$ cat config.mk
export PLATFORM = ihp-sg13g2
export DESIGN_NAME = qspi_arb_flat
export DESIGN_NICKNAME = d
export VERILOG_FILES = /design/src/rtl/qspi_arb_pkg.sv /design/src/rtl/qspi_arb_if.sv /design/src/rtl/qspi_arb_rr_pick3.sv /design/src/rtl/qspi_arb.sv /design/src/flat_wrapper.sv
export SDC_FILE = /design/constraint.sdc
export NUM_CORES = 1
export LEC_CHECK = 0
export BUFFER_PORTS_ARGS = -buffer_cell sg13g2_buf_2
export CORE_ASPECT_RATIO = 2
export CORE_MARGIN = 20
export CORE_UTILIZATION = 30
export CTS_BUF_LIST = sg13g2_buf_8
export CTS_CLUSTER_SIZE = 7
export DETAILED_ROUTE_END_ITERATION = 10
export SLEW_MARGIN = 20
export SYNTH_ARGS = -nofsm -noshare
export SYNTH_HDL_FRONTEND = slang
export SYNTH_SLANG_ARGS = --single-unit
export TNS_END_PERCENT = 50
$ cat constraint.sdc
create_clock -name clk -period 1.4 [get_ports clk]
set_clock_uncertainty 0.15 [all_clocks]
set_input_delay 0.14 -clock clk [delete_from_list [all_inputs] [get_ports clk]]
set_output_delay 0.14 -clock clk [all_outputs]
set_load 0.02 [all_outputs]
$ cat src/rtl/qspi_arb_pkg.sv
// Shared types and constants for the QSPI line-transfer arbiter.
package qspi_arb_pkg;

  typedef enum logic [1:0] {
    IDLE = 2'd0,
    RUN  = 2'd1,
    DONE = 2'd2
  } state_e;

  localparam int NREQ = 3;

  localparam logic [1:0] REQ_I = 2'd0;
  localparam logic [1:0] REQ_D = 2'd1;
  localparam logic [1:0] REQ_X = 2'd2;

  // Successor in the i -> d -> x -> i rotation; an out-of-range index wraps to i.
  function automatic logic [1:0] next_idx(input logic [1:0] idx);
    return (idx >= REQ_X) ? REQ_I : idx + 2'd1;
  endfunction

endpackage

$ cat src/rtl/qspi_arb_if.sv
// Requester and QSPI-controller signals of the arbiter. The arbiter uses the
// slave view; the caches, the loader and the controller together form the master view.
interface qspi_arb_if #(
  parameter int PA          = 24,
  parameter int LINE_LENGTH = 4
);
  localparam int LB = $clog2(LINE_LENGTH);
  localparam int TW = PA - LB;

  logic          i_req;
  logic [1:0]    i_mem;
  logic [TW-1:0] i_tag;
  logic          i_gnt;
  logic          i_wstrobe;
  logic          i_done;

  logic          d_req;
  logic          d_write;
  logic [1:0]    d_mem;
  logic [TW-1:0] d_tag;
  logic [3:0]    d_dwrite;
  logic          d_gnt;
  logic          d_wstrobe;
  logic          d_rstrobe;
  logic          d_done;

  logic          x_req;
  logic          x_write;
  logic [1:0]    x_mem;
  logic [TW-1:0] x_tag;
  logic [3:0]    x_dwrite;
  logic          x_gnt;
  logic          x_wstrobe;
  logic          x_rstrobe;
  logic          x_done;

  logic          q_req;
  logic          q_i_d;
  logic          q_write;
  logic [1:0]    q_mem;
  logic [TW-1:0] q_paddr;
  logic [3:0]    q_dwrite;
  logic          q_wstrobe_d;
  logic          q_wstrobe_i;
  logic          q_rstrobe_d;

  modport master (
    output i_req, i_mem, i_tag,
    input  i_gnt, i_wstrobe, i_done,
    output d_req, d_write, d_mem, d_tag, d_dwrite,
    input  d_gnt, d_wstrobe, d_rstrobe, d_done,
    output x_req, x_write, x_mem, x_tag, x_dwrite,
    input  x_gnt, x_wstrobe, x_rstrobe, x_done,
    input  q_req, q_i_d, q_write, q_mem, q_paddr, q_dwrite,
    output q_wstrobe_d, q_wstrobe_i, q_rstrobe_d
  );

  modport slave (
    input  i_req, i_mem, i_tag,
    output i_gnt, i_wstrobe, i_done,
    input  d_req, d_write, d_mem, d_tag, d_dwrite,
    output d_gnt, d_wstrobe, d_rstrobe, d_done,
    input  x_req, x_write, x_mem, x_tag, x_dwrite,
    output x_gnt, x_wstrobe, x_rstrobe, x_done,
    output q_req, q_i_d, q_write, q_mem, q_paddr, q_dwrite,
    input  q_wstrobe_d, q_wstrobe_i, q_rstrobe_d
  );

endinterface

$ cat src/rtl/qspi_arb_rr_pick3.sv
// Combinational 3-way round-robin picker: searches upward starting just after
// the most recently granted index.
module rr_pick3
  import qspi_arb_pkg::*;
(
  input  logic [NREQ-1:0] req,
  input  logic [1:0]      last,
  output logic [NREQ-1:0] gnt,
  output logic [1:0]      idx
);

  logic [1:0] cand;
  logic       found;

  // NOTE: every variable driven here gets a default first so no path leaves it unassigned (no latch).
  always_comb begin
    gnt   = '0;
    idx   = REQ_I;
    found = 1'b0;
    cand  = next_idx(last);
    for (int k = 0; k < NREQ; k++) begin
      if (!found && req[cand]) begin
        gnt[cand] = 1'b1;
        idx       = cand;
        found     = 1'b1;
      end
      cand = next_idx(cand);
    end
  end

endmodule

$ cat src/rtl/qspi_arb.sv
// Shares the single QSPI controller among icache, dcache and aux requesters,
// moving one whole line per grant and signalling done after the last nibble.
module qspi_arb
  import qspi_arb_pkg::*;
#(
  parameter int PA          = 24,
  parameter int LINE_LENGTH = 4
) (
  input  logic          clk,
  input  logic          reset,
  qspi_arb_if.slave     bus,
  output logic          busy
);

  localparam int LB   = $clog2(LINE_LENGTH);
  localparam int TW   = PA - LB;
  localparam int NNIB = 2 * LINE_LENGTH;
  localparam int CW   = $clog2(NNIB);
  localparam logic [CW-1:0] CNT_LAST = CW'(NNIB - 1);

  state_e          state_q, state_d;
  logic [NREQ-1:0] owner_q, owner_d;
  logic [1:0]      last_q, last_d;
  logic            write_q, write_d;
  logic [1:0]      mem_q, mem_d;
  logic [TW-1:0]   tag_q, tag_d;
  logic [CW-1:0]   cnt_q, cnt_d;

  logic [NREQ-1:0] req, pick_gnt;
  logic [1:0]      pick_idx;
  logic            run, owner_req, cnt_stb;

  assign req = {bus.x_req, bus.d_req, bus.i_req};

  rr_pick3 u_pick (
    .req  (req),
    .last (last_q),
    .gnt  (pick_gnt),
    .idx  (pick_idx)
  );

  assign run       = (state_q == RUN);
  assign owner_req = |(owner_q & req);
  // Writes advance on consumed nibbles; reads on the strobe matching the owner's bus.
  assign cnt_stb   = write_q          ? bus.q_rstrobe_d :
                     owner_q[REQ_I]   ? bus.q_wstrobe_i : bus.q_wstrobe_d;

  // NOTE: state registers use non-blocking assignments so all flops update from pre-edge values.
  always_ff @(posedge clk or posedge reset) begin
    if (reset) begin
      state_q <= IDLE;
      owner_q <= '0;
      last_q  <= REQ_X;
      write_q <= 1'b0;
      mem_q   <= '0;
      tag_q   <= '0;
      cnt_q   <= '0;
    end else begin
      state_q <= state_d;
      owner_q <= owner_d;
      last_q  <= last_d;
      write_q <= write_d;
      mem_q   <= mem_d;
      tag_q   <= tag_d;
      cnt_q   <= cnt_d;
    end
  end

  always_comb begin
    state_d = state_q;
    owner_d = owner_q;
    last_d  = last_q;
    write_d = write_q;
    mem_d   = mem_q;
    tag_d   = tag_q;
    cnt_d   = cnt_q;
    unique case (state_q)
      IDLE: begin
        if (|req) begin
          state_d = RUN;
          owner_d = pick_gnt;
          last_d  = pick_idx;
          cnt_d   = '0;
          case (pick_idx)
            REQ_D: begin
              write_d = bus.d_write;
              mem_d   = bus.d_mem;
              tag_d   = bus.d_tag;
            end
            REQ_X: begin
              write_d = bus.x_write;
              mem_d   = bus.x_mem;
              tag_d   = bus.x_tag;
            end
            default: begin
              write_d = 1'b0;
              mem_d   = bus.i_mem;
              tag_d   = bus.i_tag;
            end
          endcase
        end
      end
      RUN: begin
        if (!owner_req) begin
          state_d = IDLE;
          owner_d = '0;
          cnt_d   = '0;
        end else if (cnt_stb) begin
          if (cnt_q == CNT_LAST) begin
            state_d = DONE;
            cnt_d   = '0;
          end else begin
            cnt_d = cnt_q + CW'(1);
          end
        end
      end
      DONE: begin
        state_d = IDLE;
        owner_d = '0;
      end
      default: begin
        state_d = IDLE;
        owner_d = '0;
      end
    endcase
  end

  always_comb begin
    bus.q_dwrite = '0;
    if (owner_q[REQ_D])      bus.q_dwrite = bus.d_dwrite;
    else if (owner_q[REQ_X]) bus.q_dwrite = bus.x_dwrite;
  end

  assign bus.i_gnt     = owner_q[REQ_I];
  assign bus.d_gnt     = owner_q[REQ_D];
  assign bus.x_gnt     = owner_q[REQ_X];

  assign bus.i_wstrobe = run & owner_q[REQ_I] & bus.q_wstrobe_i;
  assign bus.d_wstrobe = run & owner_q[REQ_D] & bus.q_wstrobe_d;
  assign bus.x_wstrobe = run & owner_q[REQ_X] & bus.q_wstrobe_d;
  assign bus.d_rstrobe = run & owner_q[REQ_D] & bus.q_rstrobe_d;
  assign bus.x_rstrobe = run & owner_q[REQ_X] & bus.q_rstrobe_d;

  assign bus.i_done    = (state_q == DONE) & owner_q[REQ_I];
  assign bus.d_done    = (state_q == DONE) & owner_q[REQ_D];
  assign bus.x_done    = (state_q == DONE) & owner_q[REQ_X];

  assign bus.q_req     = run;
  assign bus.q_i_d     = owner_q[REQ_I];
  assign bus.q_write   = write_q;
  assign bus.q_mem     = mem_q;
  assign bus.q_paddr   = tag_q;

  assign busy          = (state_q != IDLE);

endmodule
$ cat src/flat_wrapper.sv
// flat-port wrapper written by rule: the top's interface ports become plain ports
module qspi_arb_flat import qspi_arb_pkg::*;
#(
  parameter int PA          = 24,
  parameter int LINE_LENGTH = 4
)
  (clk, reset, busy, bus_i_req, bus_i_mem, bus_i_tag, bus_i_gnt, bus_i_wstrobe, bus_i_done, bus_d_req, bus_d_write, bus_d_mem, bus_d_tag, bus_d_dwrite, bus_d_gnt, bus_d_wstrobe, bus_d_rstrobe, bus_d_done, bus_x_req, bus_x_write, bus_x_mem, bus_x_tag, bus_x_dwrite, bus_x_gnt, bus_x_wstrobe, bus_x_rstrobe, bus_x_done, bus_q_req, bus_q_i_d, bus_q_write, bus_q_mem, bus_q_paddr, bus_q_dwrite, bus_q_wstrobe_d, bus_q_wstrobe_i, bus_q_rstrobe_d);
  qspi_arb_if #(.PA(PA), .LINE_LENGTH(LINE_LENGTH)) bus_i ();
  input  logic clk;
  input  logic reset;
  output logic busy;
  input wire logic [$bits(bus_i.i_req)-1:0] bus_i_req;
  input wire logic [$bits(bus_i.i_mem)-1:0] bus_i_mem;
  input wire logic [$bits(bus_i.i_tag)-1:0] bus_i_tag;
  output wire logic [$bits(bus_i.i_gnt)-1:0] bus_i_gnt;
  output wire logic [$bits(bus_i.i_wstrobe)-1:0] bus_i_wstrobe;
  output wire logic [$bits(bus_i.i_done)-1:0] bus_i_done;
  input wire logic [$bits(bus_i.d_req)-1:0] bus_d_req;
  input wire logic [$bits(bus_i.d_write)-1:0] bus_d_write;
  input wire logic [$bits(bus_i.d_mem)-1:0] bus_d_mem;
  input wire logic [$bits(bus_i.d_tag)-1:0] bus_d_tag;
  input wire logic [$bits(bus_i.d_dwrite)-1:0] bus_d_dwrite;
  output wire logic [$bits(bus_i.d_gnt)-1:0] bus_d_gnt;
  output wire logic [$bits(bus_i.d_wstrobe)-1:0] bus_d_wstrobe;
  output wire logic [$bits(bus_i.d_rstrobe)-1:0] bus_d_rstrobe;
  output wire logic [$bits(bus_i.d_done)-1:0] bus_d_done;
  input wire logic [$bits(bus_i.x_req)-1:0] bus_x_req;
  input wire logic [$bits(bus_i.x_write)-1:0] bus_x_write;
  input wire logic [$bits(bus_i.x_mem)-1:0] bus_x_mem;
  input wire logic [$bits(bus_i.x_tag)-1:0] bus_x_tag;
  input wire logic [$bits(bus_i.x_dwrite)-1:0] bus_x_dwrite;
  output wire logic [$bits(bus_i.x_gnt)-1:0] bus_x_gnt;
  output wire logic [$bits(bus_i.x_wstrobe)-1:0] bus_x_wstrobe;
  output wire logic [$bits(bus_i.x_rstrobe)-1:0] bus_x_rstrobe;
  output wire logic [$bits(bus_i.x_done)-1:0] bus_x_done;
  output wire logic [$bits(bus_i.q_req)-1:0] bus_q_req;
  output wire logic [$bits(bus_i.q_i_d)-1:0] bus_q_i_d;
  output wire logic [$bits(bus_i.q_write)-1:0] bus_q_write;
  output wire logic [$bits(bus_i.q_mem)-1:0] bus_q_mem;
  output wire logic [$bits(bus_i.q_paddr)-1:0] bus_q_paddr;
  output wire logic [$bits(bus_i.q_dwrite)-1:0] bus_q_dwrite;
  input wire logic [$bits(bus_i.q_wstrobe_d)-1:0] bus_q_wstrobe_d;
  input wire logic [$bits(bus_i.q_wstrobe_i)-1:0] bus_q_wstrobe_i;
  input wire logic [$bits(bus_i.q_rstrobe_d)-1:0] bus_q_rstrobe_d;
  assign bus_i.i_req = bus_i_req;
  assign bus_i.i_mem = bus_i_mem;
  assign bus_i.i_tag = bus_i_tag;
  assign bus_i_gnt = bus_i.i_gnt;
  assign bus_i_wstrobe = bus_i.i_wstrobe;
  assign bus_i_done = bus_i.i_done;
  assign bus_i.d_req = bus_d_req;
  assign bus_i.d_write = bus_d_write;
  assign bus_i.d_mem = bus_d_mem;
  assign bus_i.d_tag = bus_d_tag;
  assign bus_i.d_dwrite = bus_d_dwrite;
  assign bus_d_gnt = bus_i.d_gnt;
  assign bus_d_wstrobe = bus_i.d_wstrobe;
  assign bus_d_rstrobe = bus_i.d_rstrobe;
  assign bus_d_done = bus_i.d_done;
  assign bus_i.x_req = bus_x_req;
  assign bus_i.x_write = bus_x_write;
  assign bus_i.x_mem = bus_x_mem;
  assign bus_i.x_tag = bus_x_tag;
  assign bus_i.x_dwrite = bus_x_dwrite;
  assign bus_x_gnt = bus_i.x_gnt;
  assign bus_x_wstrobe = bus_i.x_wstrobe;
  assign bus_x_rstrobe = bus_i.x_rstrobe;
  assign bus_x_done = bus_i.x_done;
  assign bus_q_req = bus_i.q_req;
  assign bus_q_i_d = bus_i.q_i_d;
  assign bus_q_write = bus_i.q_write;
  assign bus_q_mem = bus_i.q_mem;
  assign bus_q_paddr = bus_i.q_paddr;
  assign bus_q_dwrite = bus_i.q_dwrite;
  assign bus_i.q_wstrobe_d = bus_q_wstrobe_d;
  assign bus_i.q_wstrobe_i = bus_q_wstrobe_i;
  assign bus_i.q_rstrobe_d = bus_q_rstrobe_d;
  qspi_arb #(.PA(PA), .LINE_LENGTH(LINE_LENGTH)) u_core (.clk(clk), .reset(reset), .bus(bus_i), .busy(busy));
endmodule
# Word-level counts from Yosys, hierarchy flattened
# Index checks and enable logic that the tools add are counted.
word_totals:
  reg_bits: 35
  word_cells: 102
op_classes:
  n_bitwise: 14
  reduce_logical: 16
  n_lt_le_gt_ge: 9
  eq_ne: 9
  n_addsub: 4
  n_mux: 43
op_table:
  columns: ["operator", "count"]
  rows:
  - ["one-hot mux 22 bit (2 select lines)", 1]
  - ["two-way mux 3 bit", 9]
  - ["two-way mux 2 bit", 10]
  - ["one-hot mux 3 bit (2 select lines)", 2]
  - ["AND 1 bit", 11]
  - ["two-way mux 1 bit", 10]
  - ["< comparator 2 x 3 -> 1 bit (second input constant)", 3]
  - ["two-way mux 4 bit", 2]
  - ["one-hot mux 2 bit (2 select lines)", 2]
  - ["adder 2 x 1 -> 2 bit (second input constant)", 3]
  - ["binary-select mux 1 bit (select 2 bit)", 3]
  - ["demux 1 bit (select 2 bit)", 3]
  - ["greater-or-equal comparator 2 x 1 -> 1 bit (second input constant)", 3]
  - ["greater-or-equal comparator 2 bit (second input constant)", 3]
  - ["inequality test 3 bit (second input constant)", 2]
  - ["bitwise OR 3 bit", 2]
  - ["AND reduction 3 bit", 2]
  - ["OR reduction 3 bit", 2]
  - ["logical AND 1 bit", 5]
  - ["equality test 2 x 1 -> 1 bit (second input constant)", 2]
  - ["equality test 2 bit (second input constant)", 2]
  - ["AND reduction 2 bit", 2]
  - ["nonzero test 2 bit", 2]
  - ["adder 3 x 1 -> 3 bit (second input constant)", 1]
  - ["7 further kinds", 8]

# Longest topological paths before layout
# Gate-level depths: netlist of the first run.
depth:
  ltp_word: 14
  depth_mapped: 7

# Hierarchy
# A second synthesis of the first run with hierarchy kept.
hier_totals:
  cells_unflattened: 311
  area_unflattened_um2: 4470.3
modules_own_cells:
  columns: ["module", "cells_each", "seq_area_each_um2", "area_each_um2", "instances"]
  rows:
  - ["qspi_arb", 298, 1714.6, 4359.7, 1]
  - ["rr_pick3", 13, 0.0, 110.7, 1]

# Least setup slack after synthesis of the first run
# OpenSTA, ideal clock, no wires.
synth_timing:
  path_kind: "reg2reg"
  from: "reg u_core.owner_q[0]"
  to: "reg u_core.cnt_q[2]"
  setup_slack_ns: 0.265
  required_ns: 1.123
  arrival_time_ns: 0.858
  n_path_buf: 0
  path_stages_with_launch: 6
  path_cell_list: "dfrbpq_1 mux2_1 o21ai_1 nand3_1 nand4_1 a22oi_1"
synth_between:
  elab_chain_len: 4
  word_cells_on_any_way: 8
  cone_classes: "eq/ne (1); mux (4); bitwise (1); reduce/logical (2)"
synth_lines:
  columns: ["item", "line_no", "source"]
  rows:
  - ["start: declaration", "qspi_arb.sv:22", "logic [NREQ-1:0] owner_q, owner_d;"]
  - ["start signal: assignment", "qspi_arb.sv:60", "owner_q <= owner_d;"]
  - ["AND 3 bit or two-way mux 1 bit (tied branches)", "qspi_arb.sv:43, qspi_arb.sv:46", null]
  - ["OR reduction 3 bit or two-way mux 1 bit (tied branches)", "qspi_arb.sv:43, qspi_arb.sv:45", null]
  - ["inequality test 3 bit (no line) or two-way mux 3 bit (tied branches)", null, null]
  - ["AND reduction 3 bit (no line) or one-hot mux 3 bit (2 select lines) (tied branches)", null, null]
  - ["end signal: assignment", "qspi_arb.sv:65", "cnt_q <= cnt_d;"]
  - ["end: declaration", "qspi_arb.sv:27", "logic [CW-1:0] cnt_q, cnt_d;"]
# Parallel ways exist; a longest one is shown, timed or not.
# A chain may end at the register's enable or synchronous reset.

# Worst setup path in the final report of the first run
layout_timing:
  from: "reg u_core.last_q[0]"
  to: "reg u_core.tag_q[3] (netlist: u_core.bus.q_paddr[3])"
layout_between:
  elab_chain_len: 13
  word_cells_on_any_way: 27
  cone_classes: "add/sub (3); order compare (3); eq/ne (2); mux (15); reduce/logical (4)"
layout_lines:
  columns: ["item", "line_no", "source"]
  rows:
  - ["start: declaration", "qspi_arb.sv:23", "logic [1:0] last_q, last_d;"]
  - ["start signal: assignment", "qspi_arb.sv:61", "last_q <= last_d;"]
  - ["adder 2 x 1 -> 2 bit or greater-or-equal comparator 2 bit (tied branches)", "qspi_arb_pkg.sv:18", "return (idx >= REQ_X) ? REQ_I : idx + 2'd1;"]
  - ["two-way mux 2 bit *", "qspi_arb_pkg.sv:18", null]
  - ["branches (longest 8 deep; another with adder 2 x 1 -> 2 bit)", null, null]
  - ["two-way mux 2 bit *", "qspi_arb_rr_pick3.sv:22", "if (!found && req[cand]) begin"]
  - ["equality test 2 bit or equality test 2 x 1 -> 1 bit (tied branches)", "qspi_arb.sv:84", "case (pick_idx)"]
  - ["one-hot mux 22 bit (2 select lines) *", "qspi_arb.sv:84", null]
  - ["end signal: assignment", "qspi_arb.sv:64", "tag_q <= tag_d;"]
  - ["end: declaration", "qspi_arb.sv:26", "logic [TW-1:0] tag_q, tag_d;"]
# Every way passes the cells marked *. The select of a mux whose other input is x is not followed.

==> results of run 1 <==
-- power by group through the flow --
stage               sequential (mW)  clock [mW]  combinational [mW]
finish                         2.13       0.771                1.87
global route                   2.17       0.826                2.04
CTS                            2.13       0.789                1.88
detailed placement             2.14           0                1.89
global placement               2.13           0                1.85
floorplan                      2.33           0                1.00
-- metal layers --
metal	vias up	track usage
Metal1	1161	-
Metal2	1018	0.1803
Metal3	68	0.09738
Metal4	0	0
Metal5	-	0
-- placed cells by master, fill, tap and decap left out, drive strengths merged --
| cell | synthesis | routed |
|---|---|---|
| a22oi | 57 | 57 |
| nor2b | 5 | 5 |
| nand2 | 5 | 5 |
| nor3 | 3 | 3 |
| nor4 | 1 | 1 |
| inv | 34 | 39 |
| nand4 | 1 | 1 |
| a21o | 6 | 6 |
| dfrbpq | 35 | 35 |
| buf | 17 | 176 |
| nand3 | 3 | 3 |
| or2 | 1 | 1 |
| a21oi | 28 | 28 |
| and2 | 8 | 8 |
| o21ai | 4 | 4 |
| and3 | 6 | 6 |
| nand2b | 6 | 6 |
| nor2 | 4 | 4 |
| mux2 | 1 | 1 |
-- cells in the mapped netlist, types with 3 or more instances --
master | number | area share
o21ai_1 | 4 | 0.010
a21o_1 | 6 | 0.021
buf_4 | 3 | 0.012
inv_1 | 34 | 0.051
a22oi_1 | 57 | 0.17
nor2_1 | 4 | 0.0080
nor2b_1 | 4 | 0.010
buf_8 | 9 | 0.059
and3_1 | 6 | 0.021
dfrbpq_1 | 35 | 0.47
a21oi_1 | 28 | 0.070
nand3_1 | 3 | 0.0075
and2_1 | 8 | 0.020
nand2_1 | 5 | 0.010
nand2b_1 | 6 | 0.015
buf_2 | 3 | 0.0075
-- worst min path at each step --
stage,end,start,slack (ns)
detailed placement,u_core.cnt_q[2]$_DFFE_PP0P_,u_core.cnt_q[2]$_DFFE_PP0P_,0.14
global placement,u_core.cnt_q[2]$_DFFE_PP0P_,u_core.cnt_q[2]$_DFFE_PP0P_,0.13
finish,u_core.bus.q_paddr[8]$_DFFE_PP0P_,bus_x_tag[8],0.02
floorplan,u_core.cnt_q[2]$_DFFE_PP0P_,u_core.cnt_q[2]$_DFFE_PP0P_,0.12
CTS,u_core.bus.q_paddr[5]$_DFFE_PP0P_,bus_x_tag[5],0.01
global route,u_core.bus.q_paddr[16]$_DFFE_PP0P_,bus_x_tag[16],0.02
-- critical path, stage by stage (launching register included) --
cell and delay (ns):
dfrbpq_1 0.20, nand2_1 0.06, a21oi_1 0.08, a21o_1 0.22
buf_1 0.24, a22oi_1 0.10, a22oi_1 0.09
-- stage by stage --
stage	hold WS (ns)	power (mW)	std cells
floorplan	0.1162	3.332	225
global placement	0.1316	3.983	375
detailed placement	0.1388	4.021	375
CTS	0.01321	4.801	389
global route	0.01760	5.037	389
finish	0.02374	4.766	389
-- cells by family (layout without fill, tap and decap cells) --
group | after synthesis | in the layout | synth area share
DFF | 35 | 35 | 0.4749
and+or+nand+nor | 43 | 43 | 0.1136
muxes | 1 | 1 | 0.005026
AOI/OAI and AO/OA | 95 | 95 | 0.2728
buffers and inverters | 51 | 215 | 0.1337
-- registers in the layout (all words and copies together) (netlist names) --
name / flops
u_core.last_q: 2
u_core.state_q: 2
u_core.bus.q_paddr: 22
u_core.cnt_q: 3
u_core.bus.q_write: 1
u_core.owner_q: 3
u_core.bus.q_mem: 2
-- area by class of cell --
| class | count | area, sq um | share of cell area |
|---|---|---|---|
| flip-flops and latches | 35 | 1715 | 0.3363 |
| repair buffers | 167 | 1544 | 0.3028 |
| multi-input cells | 139 | 1415 | 0.2776 |
| clock buffers | 9 | 212.3 | 0.04164 |
| inverters | 34 | 185.1 | 0.03630 |
| clock inverters | 5 | 27.22 | 0.005338 |
==> flow_summary.yaml, run 1 <==
worst_hold_path:
  hp-class: "input port to flip-flop"
  hold_depth: 3
global_route:
  antenna_found_initial: 0
  grt_max_degree: 9
  track_usage: 0.06690
  grt-ovfl-total: 0
  grt_pass1_vias: 2228
  grt_pass1_wl_microns: 16400
power_and_ir_drop:
  vdd_drop_max_uv: 14890
  p_comb_frac: 0.392
  p_seq_frac: 0.446
  internal_power_mw: 3.223
  cellLeakagePower_nw: 439.0
  switchingPower_mw: 1.542
  clock_power_share: 0.162
  switching_share: 0.3236
  p_per_area_nw_per_um2: 934.8
timing:
  timing.final.crit_period_ns: 1.268
  hold_viol_final: 0
  fin_setup_tns_ns: 0
  finalMaxSlewViolations: 0
  rsz0062_at_grt: "no"
  relSlewSlack: 0.9074
  tightest_slew_ns: 0.2321
  period_share: 0.9059
  layout_setup_ws_ns: 0.1318
  finalSetupViolations: 0
  fanout_violations: 0
  fmax_ghz: 0.7885
setup_path:
  endpoint: "u_core.bus.q_paddr[3]$_DFFE_PP0P_"
  start_kind: "flip-flop"
  r2r_start: "u_core.last_q[0]$_DFFE_PP0P_"
  startpoint: "u_core.last_q[0]$_DFFE_PP0P_"
  cp.arrival_ns: 1.16
  cp_max_fo: 8
  r2r_setup_slack_ns: 0.13
  critPathCaptureType: "flip-flop"
  r2r-end: "u_core.bus.q_paddr[3]$_DFFE_PP0P_"
  critPathKind: "flip-flop to flip-flop"
  r2r_cells: 6
  crit_required_ns: 1.29
detailed_routing:
  drt-metal2-wl_microns: 6096
  route.metal3.wl_microns: 4778
  drc: 0
  finalWirelength_microns: 11240
  post_drt_wl_per_cell_microns: 28.89
  vias_per_cell: 5.776
  num_vias: 2247
  drt_iter0_drc: 113
  antenna_left: 0
  top_layer: "Metal4"
  drtPass1Iterations: 4
  dr_wl_metal4_microns: 365
placed_design:
  port_buffers: 132
  hpwl_microns: 9526
  placed_area_sq_um: 4859
  gp_congestion: 0.5933
  place_ws_ns: 0.09678
clocking:
  numClockSinks: 35
  numCtsBuffers: 9
  cts_hold_buf: 0
  cts_tree: "done"
  clkLatencyLatePin_ns: 0.17
  cts_max_path_buffers: 2
  cts-root-buf: "buf_8"
  cts_setup_buffers: 0
  cts.reportedPaths.clkPinSlew_ns: 0.03
  htreeDepth: 3
  post_cts_resized: 0
floorplanning:
  num_rows: 40
  initial_utilization: 0.3092
  taps: 0
  die_x_microns: 117.6
  die_area_sq_um: 22950
  ios: 133
  die_y_microns: 195.2
  core_area_sq_um: 11680
final_layout:
  nNetsFinal: 476
  n_antenna_cell: 0
  nFillCells: 759
  fin_area_sq_um: 5098
  drive_gt1_frac: 0.3882
  syn_to_final_growth_pct: 41.14
  finish.utilization: 0.4363
synthesis:
  synth_cell_types: 24
  ys.flop_type: "dfrbpq_1"
  yosysSeqAreaShare: 0.4749
  avgSynthCellArea_sq_um: 16.06
  yosysWarningCount: 1
  synth-seq-cells: 35
  synth_cells: 225
  syn_area_sq_um: 3612
  synth_nets: 315
run_status:
  status: "finished, final reports clean"
flow_run:
  cap_violations: 0
(Power assumes the default switching activity.)
==> run 2: changes to the inputs <==
--- a/config.mk
+++ b/config.mk
@@ -8,11 +8,12 @@
 export BUFFER_PORTS_ARGS = -buffer_cell sg13g2_buf_2
 export CORE_ASPECT_RATIO = 2
 export CORE_MARGIN = 20
-export CORE_UTILIZATION = 30
+export CORE_UTILIZATION = 45
 export CTS_BUF_LIST = sg13g2_buf_8
 export CTS_CLUSTER_SIZE = 7
 export DETAILED_ROUTE_END_ITERATION = 10
-export SLEW_MARGIN = 20
+export PLACE_DENSITY = 0.81
+export SLEW_MARGIN = 10
 export SYNTH_ARGS = -nofsm -noshare
 export SYNTH_HDL_FRONTEND = slang
 export SYNTH_SLANG_ARGS = --single-unit
==> flow_summary.yaml, run 2 (synthesis gave the netlist of run 1 again) <==
worst_hold_path:
  min_from: "bus_x_tag[21]"
  hp-class: "input port to flip-flop"
  hold_depth: 3
  hold_path_end: "u_core.bus.q_paddr[21]$_DFFE_PP0P_"
final_layout:
  instances_no_fill: 380
  fin_area_sq_um: 4988
  largest_reg_flops: 22
  drive_gt1_frac: 0.3947
  syn_to_final_growth_pct: 38.07
  nNetsFinal: 467
  n_antenna_cell: 0
  final_common_cell: "buf_2"
  nFillCells: 400
  most-common-layout-cells: "136 x buf_2, 57 x a22oi_1, 39 x inv_1, 35 x dfrbpq_1, 28 x a21oi_1"
placed_design:
  port_buffers: 132
  gp_congestion: 0.5708
  placed_cells: 366
  place_ws_ns: 0.07466
  placed_area_sq_um: 4748
  hpwl_microns: 9191
floorplanning:
  die_area_sq_um: 17230
  die_x_microns: 103.4
  ios: 133
  die_y_microns: 166.7
  num_rows: 32
  core_area_sq_um: 7606
  initial_utilization: 0.4750
  taps: 0
setup_path:
  critPathCaptureType: "flip-flop"
  r2r_start: "u_core.owner_q[0]$_DFFE_PP0P_"
  cp.arrival_ns: 1.14
  r2r_cells: 5
  crit_required_ns: 1.29
  r2r-end: "u_core.cnt_q[2]$_DFFE_PP0P_"
  cp_max_fo: 7
  critPathKind: "flip-flop to flip-flop"
  start_kind: "flip-flop"
  r2r_setup_slack_ns: 0.15
global_route:
  grt-ovfl-total: 0
  grt_pass1_wl_microns: 15660
  grt_max_degree: 9
  antenna_found_initial: 0
  grt_pass1_vias: 2154
  track_usage: 0.08666
power_and_ir_drop:
  vdd_drop_max_uv: 17780
  p_per_area_nw_per_um2: 933.7
  p_total_mw: 4.657
  cellLeakagePower_nw: 197.4
clocking:
  cts.reportedPaths.clkPinSlew_ns: 0.03
  clkLatencyLatePin_ns: 0.17
  numCtsBuffers: 9
  cts_hold_buf: 0
  cts_tree: "done"
  numClockSinks: 35
  cts_setup_buffers: 0
  post_cts_resized: 0
  htreeDepth: 3
  cts_max_path_buffers: 2
  cts-root-buf: "buf_8"
detailed_routing:
  drtPass1Iterations: 4
  dr_wl_metal4_microns: 416
  drt_iter0_drc: 201
  finalWirelength_microns: 10790
  antenna_left: 0
  num_vias: 2206
  drt-metal2-wl_microns: 6571
  post_drt_wl_per_cell_microns: 28.40
  route.metal3.wl_microns: 3805
  vias_per_cell: 5.805
  drc: 0
run_status:
  status: "finished, final reports clean"
timing:
  hold_viol_final: 0
  finalSetupViolations: 0
  fmax_ghz: 0.8011
  rsz0062_at_grt: "no"
  finalMaxSlewViolations: 0
  timing.final.crit_period_ns: 1.248
  period_share: 0.8917
  layout_setup_ws_ns: 0.1516
  tightest_slew_ns: 0.2295
  fin_setup_tns_ns: 0
  fanout_violations: 0
  relSlewSlack: 0.9085
flow_run:
  cap_violations: 0
-- run 2: how the worst max path moves through the flow --
| stage | startpoint | end | slack, ns | depth (start not counted) |
|---|---|---|---|---|
| global placement | bus_d_req | u_core.bus.q_paddr[4]$_DFFE_PP0P_ | 0.15 | 6 |
| CTS | u_core.owner_q[0]$_DFFE_PP0P_ | u_core.cnt_q[2]$_DFFE_PP0P_ | 0.16 | 5 |
| global route | u_core.last_q[0]$_DFFE_PP0P_ | u_core.bus.q_paddr[18]$_DFFE_PP0P_ | 0.03 | 5 |
| floorplan | u_core.owner_q[0]$_DFFE_PP0P_ | u_core.cnt_q[2]$_DFFE_PP0P_ | 0.26 | 5 |
| finish | u_core.owner_q[0]$_DFFE_PP0P_ | u_core.cnt_q[2]$_DFFE_PP0P_ | 0.15 | 5 |
| detailed placement | bus_d_req | u_core.bus.q_paddr[17]$_DFFE_PP0P_ | 0.07 | 6 |
-- run 2: final cells by class --
type	count	area, sq um	area share
clock buffer	9	212.3	0.04256
multi-input combinational	139	1415	0.2837
clock inverter	5	27.22	0.005457
timing repair buffer	158	1433	0.2874
inverter	34	185.1	0.03710
sequential	35	1715	0.3438
-- run 2: report_power, final --
part | switching [mW] | internal (mW)
Clock | 0.276 | 0.482
Combinational | 1.04 | 0.715
Sequential | 0.184 | 1.96
Total | 1.50 | 3.16
-- run 2: layer usage --
metal | vias up | share of wire | global-route usage
Metal1 | 1143 | - | -
Metal2 | 991 | 0.61 | 0.2615
Metal5 | - | 0 | 0
Metal3 | 72 | 0.35 | 0.1045
Metal4 | 0 | 0.039 | 0.001114
-- run 2: critical path: stages, from the launching register on --
cell and delay, ns:
dfrbpq_1 0.25, mux2_1 0.20, o21ai_1 0.19, nand3_1 0.18, nand4_1 0.09, a22oi_1 0.07
-- run 2: through the flow --
stage               hold slack, ns    util
floorplan                   0.1162       -
global route               0.02374  0.6558
CTS                        0.01583  0.6558
detailed placement          0.1383  0.6243
finish                     0.02637  0.6558
global placement            0.1358  0.6243
==> run 3: changes to the inputs <==
--- a/config.mk
+++ b/config.mk
@@ -13,6 +13,7 @@
 export CTS_CLUSTER_SIZE = 7
 export DETAILED_ROUTE_END_ITERATION = 10
 export PLACE_DENSITY = 0.81
+export RECOVER_POWER = 100
 export SLEW_MARGIN = 10
 export SYNTH_ARGS = -nofsm -noshare
 export SYNTH_HDL_FRONTEND = slang
==> constraint.sdc (replaced) <==
create_clock -name clk -period 1.36 [get_ports clk]
set_clock_uncertainty 0.15 [all_clocks]
set_input_delay 0.068 -clock clk [delete_from_list [all_inputs] [get_ports clk]]
set_output_delay 0.068 -clock clk [all_outputs]
set_load 0.02 [all_outputs]
==> flow_summary.yaml, run 3 (synthesis gave the netlist of run 1 again) <==
power_and_ir_drop:
  internal_power_mw: 3.281
  p_seq_frac: 0.442
  p_per_area_nw_per_um2: 817.4
  p_comb_frac: 0.398
  switching_share: 0.3455
  vdd_drop_max_uv: 7523
  cellLeakagePower_nw: 153.3
  p_total_mw: 5.013
  switchingPower_mw: 1.732
  clock_power_share: 0.160
timing:
  finalMaxSlewViolations: 0
  fmax_ghz: 0.7512
  hold_viol_final: 0
  timing.final.crit_period_ns: 1.331
  finalSetupViolations: 0
  relSlewSlack: 0.8962
  fin_setup_tns_ns: 0
  rsz0062_at_grt: "no"
  period_share: 0.9788
  tightest_slew_ns: 0.2602
  fanout_violations: 0
global_route:
  grt_max_degree: 9
  grt_pass1_vias: 2636
  track_usage: 0.1168
  antenna_found_initial: 0
  grt_pass1_wl_microns: 20860
  grt-ovfl-total: 0
placed_design:
  gp_congestion: 0.5691
  hpwl_microns: 9008
  port_buffers: 132
worst_hold_path:
  min_from: "bus_d_tag[1]"
  hp-class: "input port to flip-flop"
floorplanning:
  taps: 0
  die_x_microns: 103.4
  ios: 133
  die_area_sq_um: 17230
  die_y_microns: 166.7
  initial_utilization: 0.4750
  num_rows: 32
  core_area_sq_um: 7606
final_layout:
  n_antenna_cell: 0
  nFillCells: 313
  syn_to_final_growth_pct: 69.76
  ff_latch_area_sq_um: 1715
  multiInputGateArea_sq_um: 1413
  drive_gt1_frac: 0.2364
  most-common-layout-cells: "97 x buf_2, 73 x dlygate4sd3_1, 68 x buf_1, 57 x a22oi_1, 39 x inv_1"
  nNetsFinal: 548
  final_common_cell: "buf_2"
  largest_reg_flops: 22
setup_path:
  startpoint: "u_core.last_q[1]$_DFFE_PP1P_"
  cp.arrival_ns: 1.21
  crit_required_ns: 1.24
  cp_max_fo: 8
  critPathKind: "flip-flop to flip-flop"
  start_kind: "flip-flop"
  r2r_start: "u_core.last_q[1]$_DFFE_PP1P_"
  critPathCaptureType: "flip-flop"
clocking:
  cts_max_path_buffers: 2
  cts-root-buf: "buf_8"
  clkLatencyLatePin_ns: 0.17
  cts.reportedPaths.clkPinSlew_ns: 0.03
  cts_tree: "done"
  htreeDepth: 3
  numClockSinks: 35
  numCtsBuffers: 9
detailed_routing:
  drtPass1Iterations: 4
  vias_per_cell: 6.180
  antenna_left: 0
  finalWirelength_microns: 14630
  post_drt_wl_per_cell_microns: 31.74
  drc: 0
  num_vias: 2849
  drt_iter0_drc: 269
run_status:
  status: "finished, final reports clean"
flow_run:
  cap_violations: 0
==> run 3: changes by cell type in the layout (fill, tap and decap cells not counted) <==
cell | previous run | this run
a21o_2 | 0 | 1
buf_8 | 11 | 9
dlygate4sd3_1 | 0 | 73
a21o_1 | 6 | 5
buf_1 | 19 | 68
nor2b_1 | 4 | 5
nor2b_2 | 1 | 0
buf_2 | 136 | 97
==> run 3: per-layer routing <==
layer   up-vias  routed length (microns)  GRT usage
Metal2     1322                     7787     0.3520
Metal1     1308                        -          -
Metal3      217                     4689     0.1232
Metal4        2                     2153    0.02534
Metal5        -                        3          0
==> run 3: final timing paths <==
| kind | endpoint | slack [ns] | depth (start not counted) |
|---|---|---|---|
| min in group asynchronous | u_core.bus.q_paddr[13]$_DFFE_PP0P_ | 0.07 | 2 |
| setup reg to reg | u_core.bus.q_paddr[4]$_DFFE_PP0P_ | 0.03 | 6 |
| hold reg to reg | u_core.cnt_q[2]$_DFFE_PP0P_ | 0.14 | 2 |
| hold / removal | u_core.bus.q_paddr[1]$_DFFE_PP0P_ | 0.01 | 3 |
| max in group asynchronous | u_core.last_q[0]$_DFFE_PP0P_ | 0.68 | 3 |
| setup / recovery | u_core.bus.q_paddr[4]$_DFFE_PP0P_ | 0.03 | 6 |
==> run 3: power by group through the flow <==
| stage | registers [mW] | clock network, mW | logic (mW) |
|---|---|---|---|
| floorplan | 2.40 | 0 | 1.03 |
| global placement | 2.19 | 0 | 1.79 |
| detailed placement | 2.20 | 0 | 1.83 |
| CTS | 2.20 | 0.796 | 1.97 |
| global route | 2.24 | 0.853 | 2.15 |
| finish | 2.22 | 0.804 | 1.99 |
==> run 3: repair_timing <==
| item | 4_1_cts | 5_1_grt |
|---|---|---|
| resized for setup | 0 | 4 |
| setup buffers | 0 | 3 |
| endpoints found under the setup margin | 0 | 11 |
| hold buffers | 72 | 1 |
| endpoints found under the hold margin | 25 | 1 |
==> run 3: final cells by class <==
cell class	count	share of cell area
multi-input cells	139	0.2305
clock buffers	9	0.03462
flip-flops and latches	35	0.2796
inverters	34	0.03018
repair buffers	239	0.4207
clock inverters	5	0.004438
==> run 3: critical path, stage by stage (launching register included) <==
cell and delay (ns):
dfrbpq_1 0.21, inv_1 0.07, o21ai_1 0.12, and2_1 0.23, buf_2 0.18, a21oi_1 0.12
a22oi_1 0.10
==> run 3: stage by stage <==
stage	instance area [sq um]	instances	hold WS, ns	util	setup WS [ns]
floorplan	3612	225	0.05318	-	0.2250
global placement	4752	371	0.1213	0.6248	0.1593
detailed placement	4752	371	0.1282	0.6248	0.08627
CTS	6167	457	0.01184	0.8108	0.08280
global route	6133	461	0.02835	0.8063	0.004385
finish	6133	461	0.01325	0.8063	0.02882
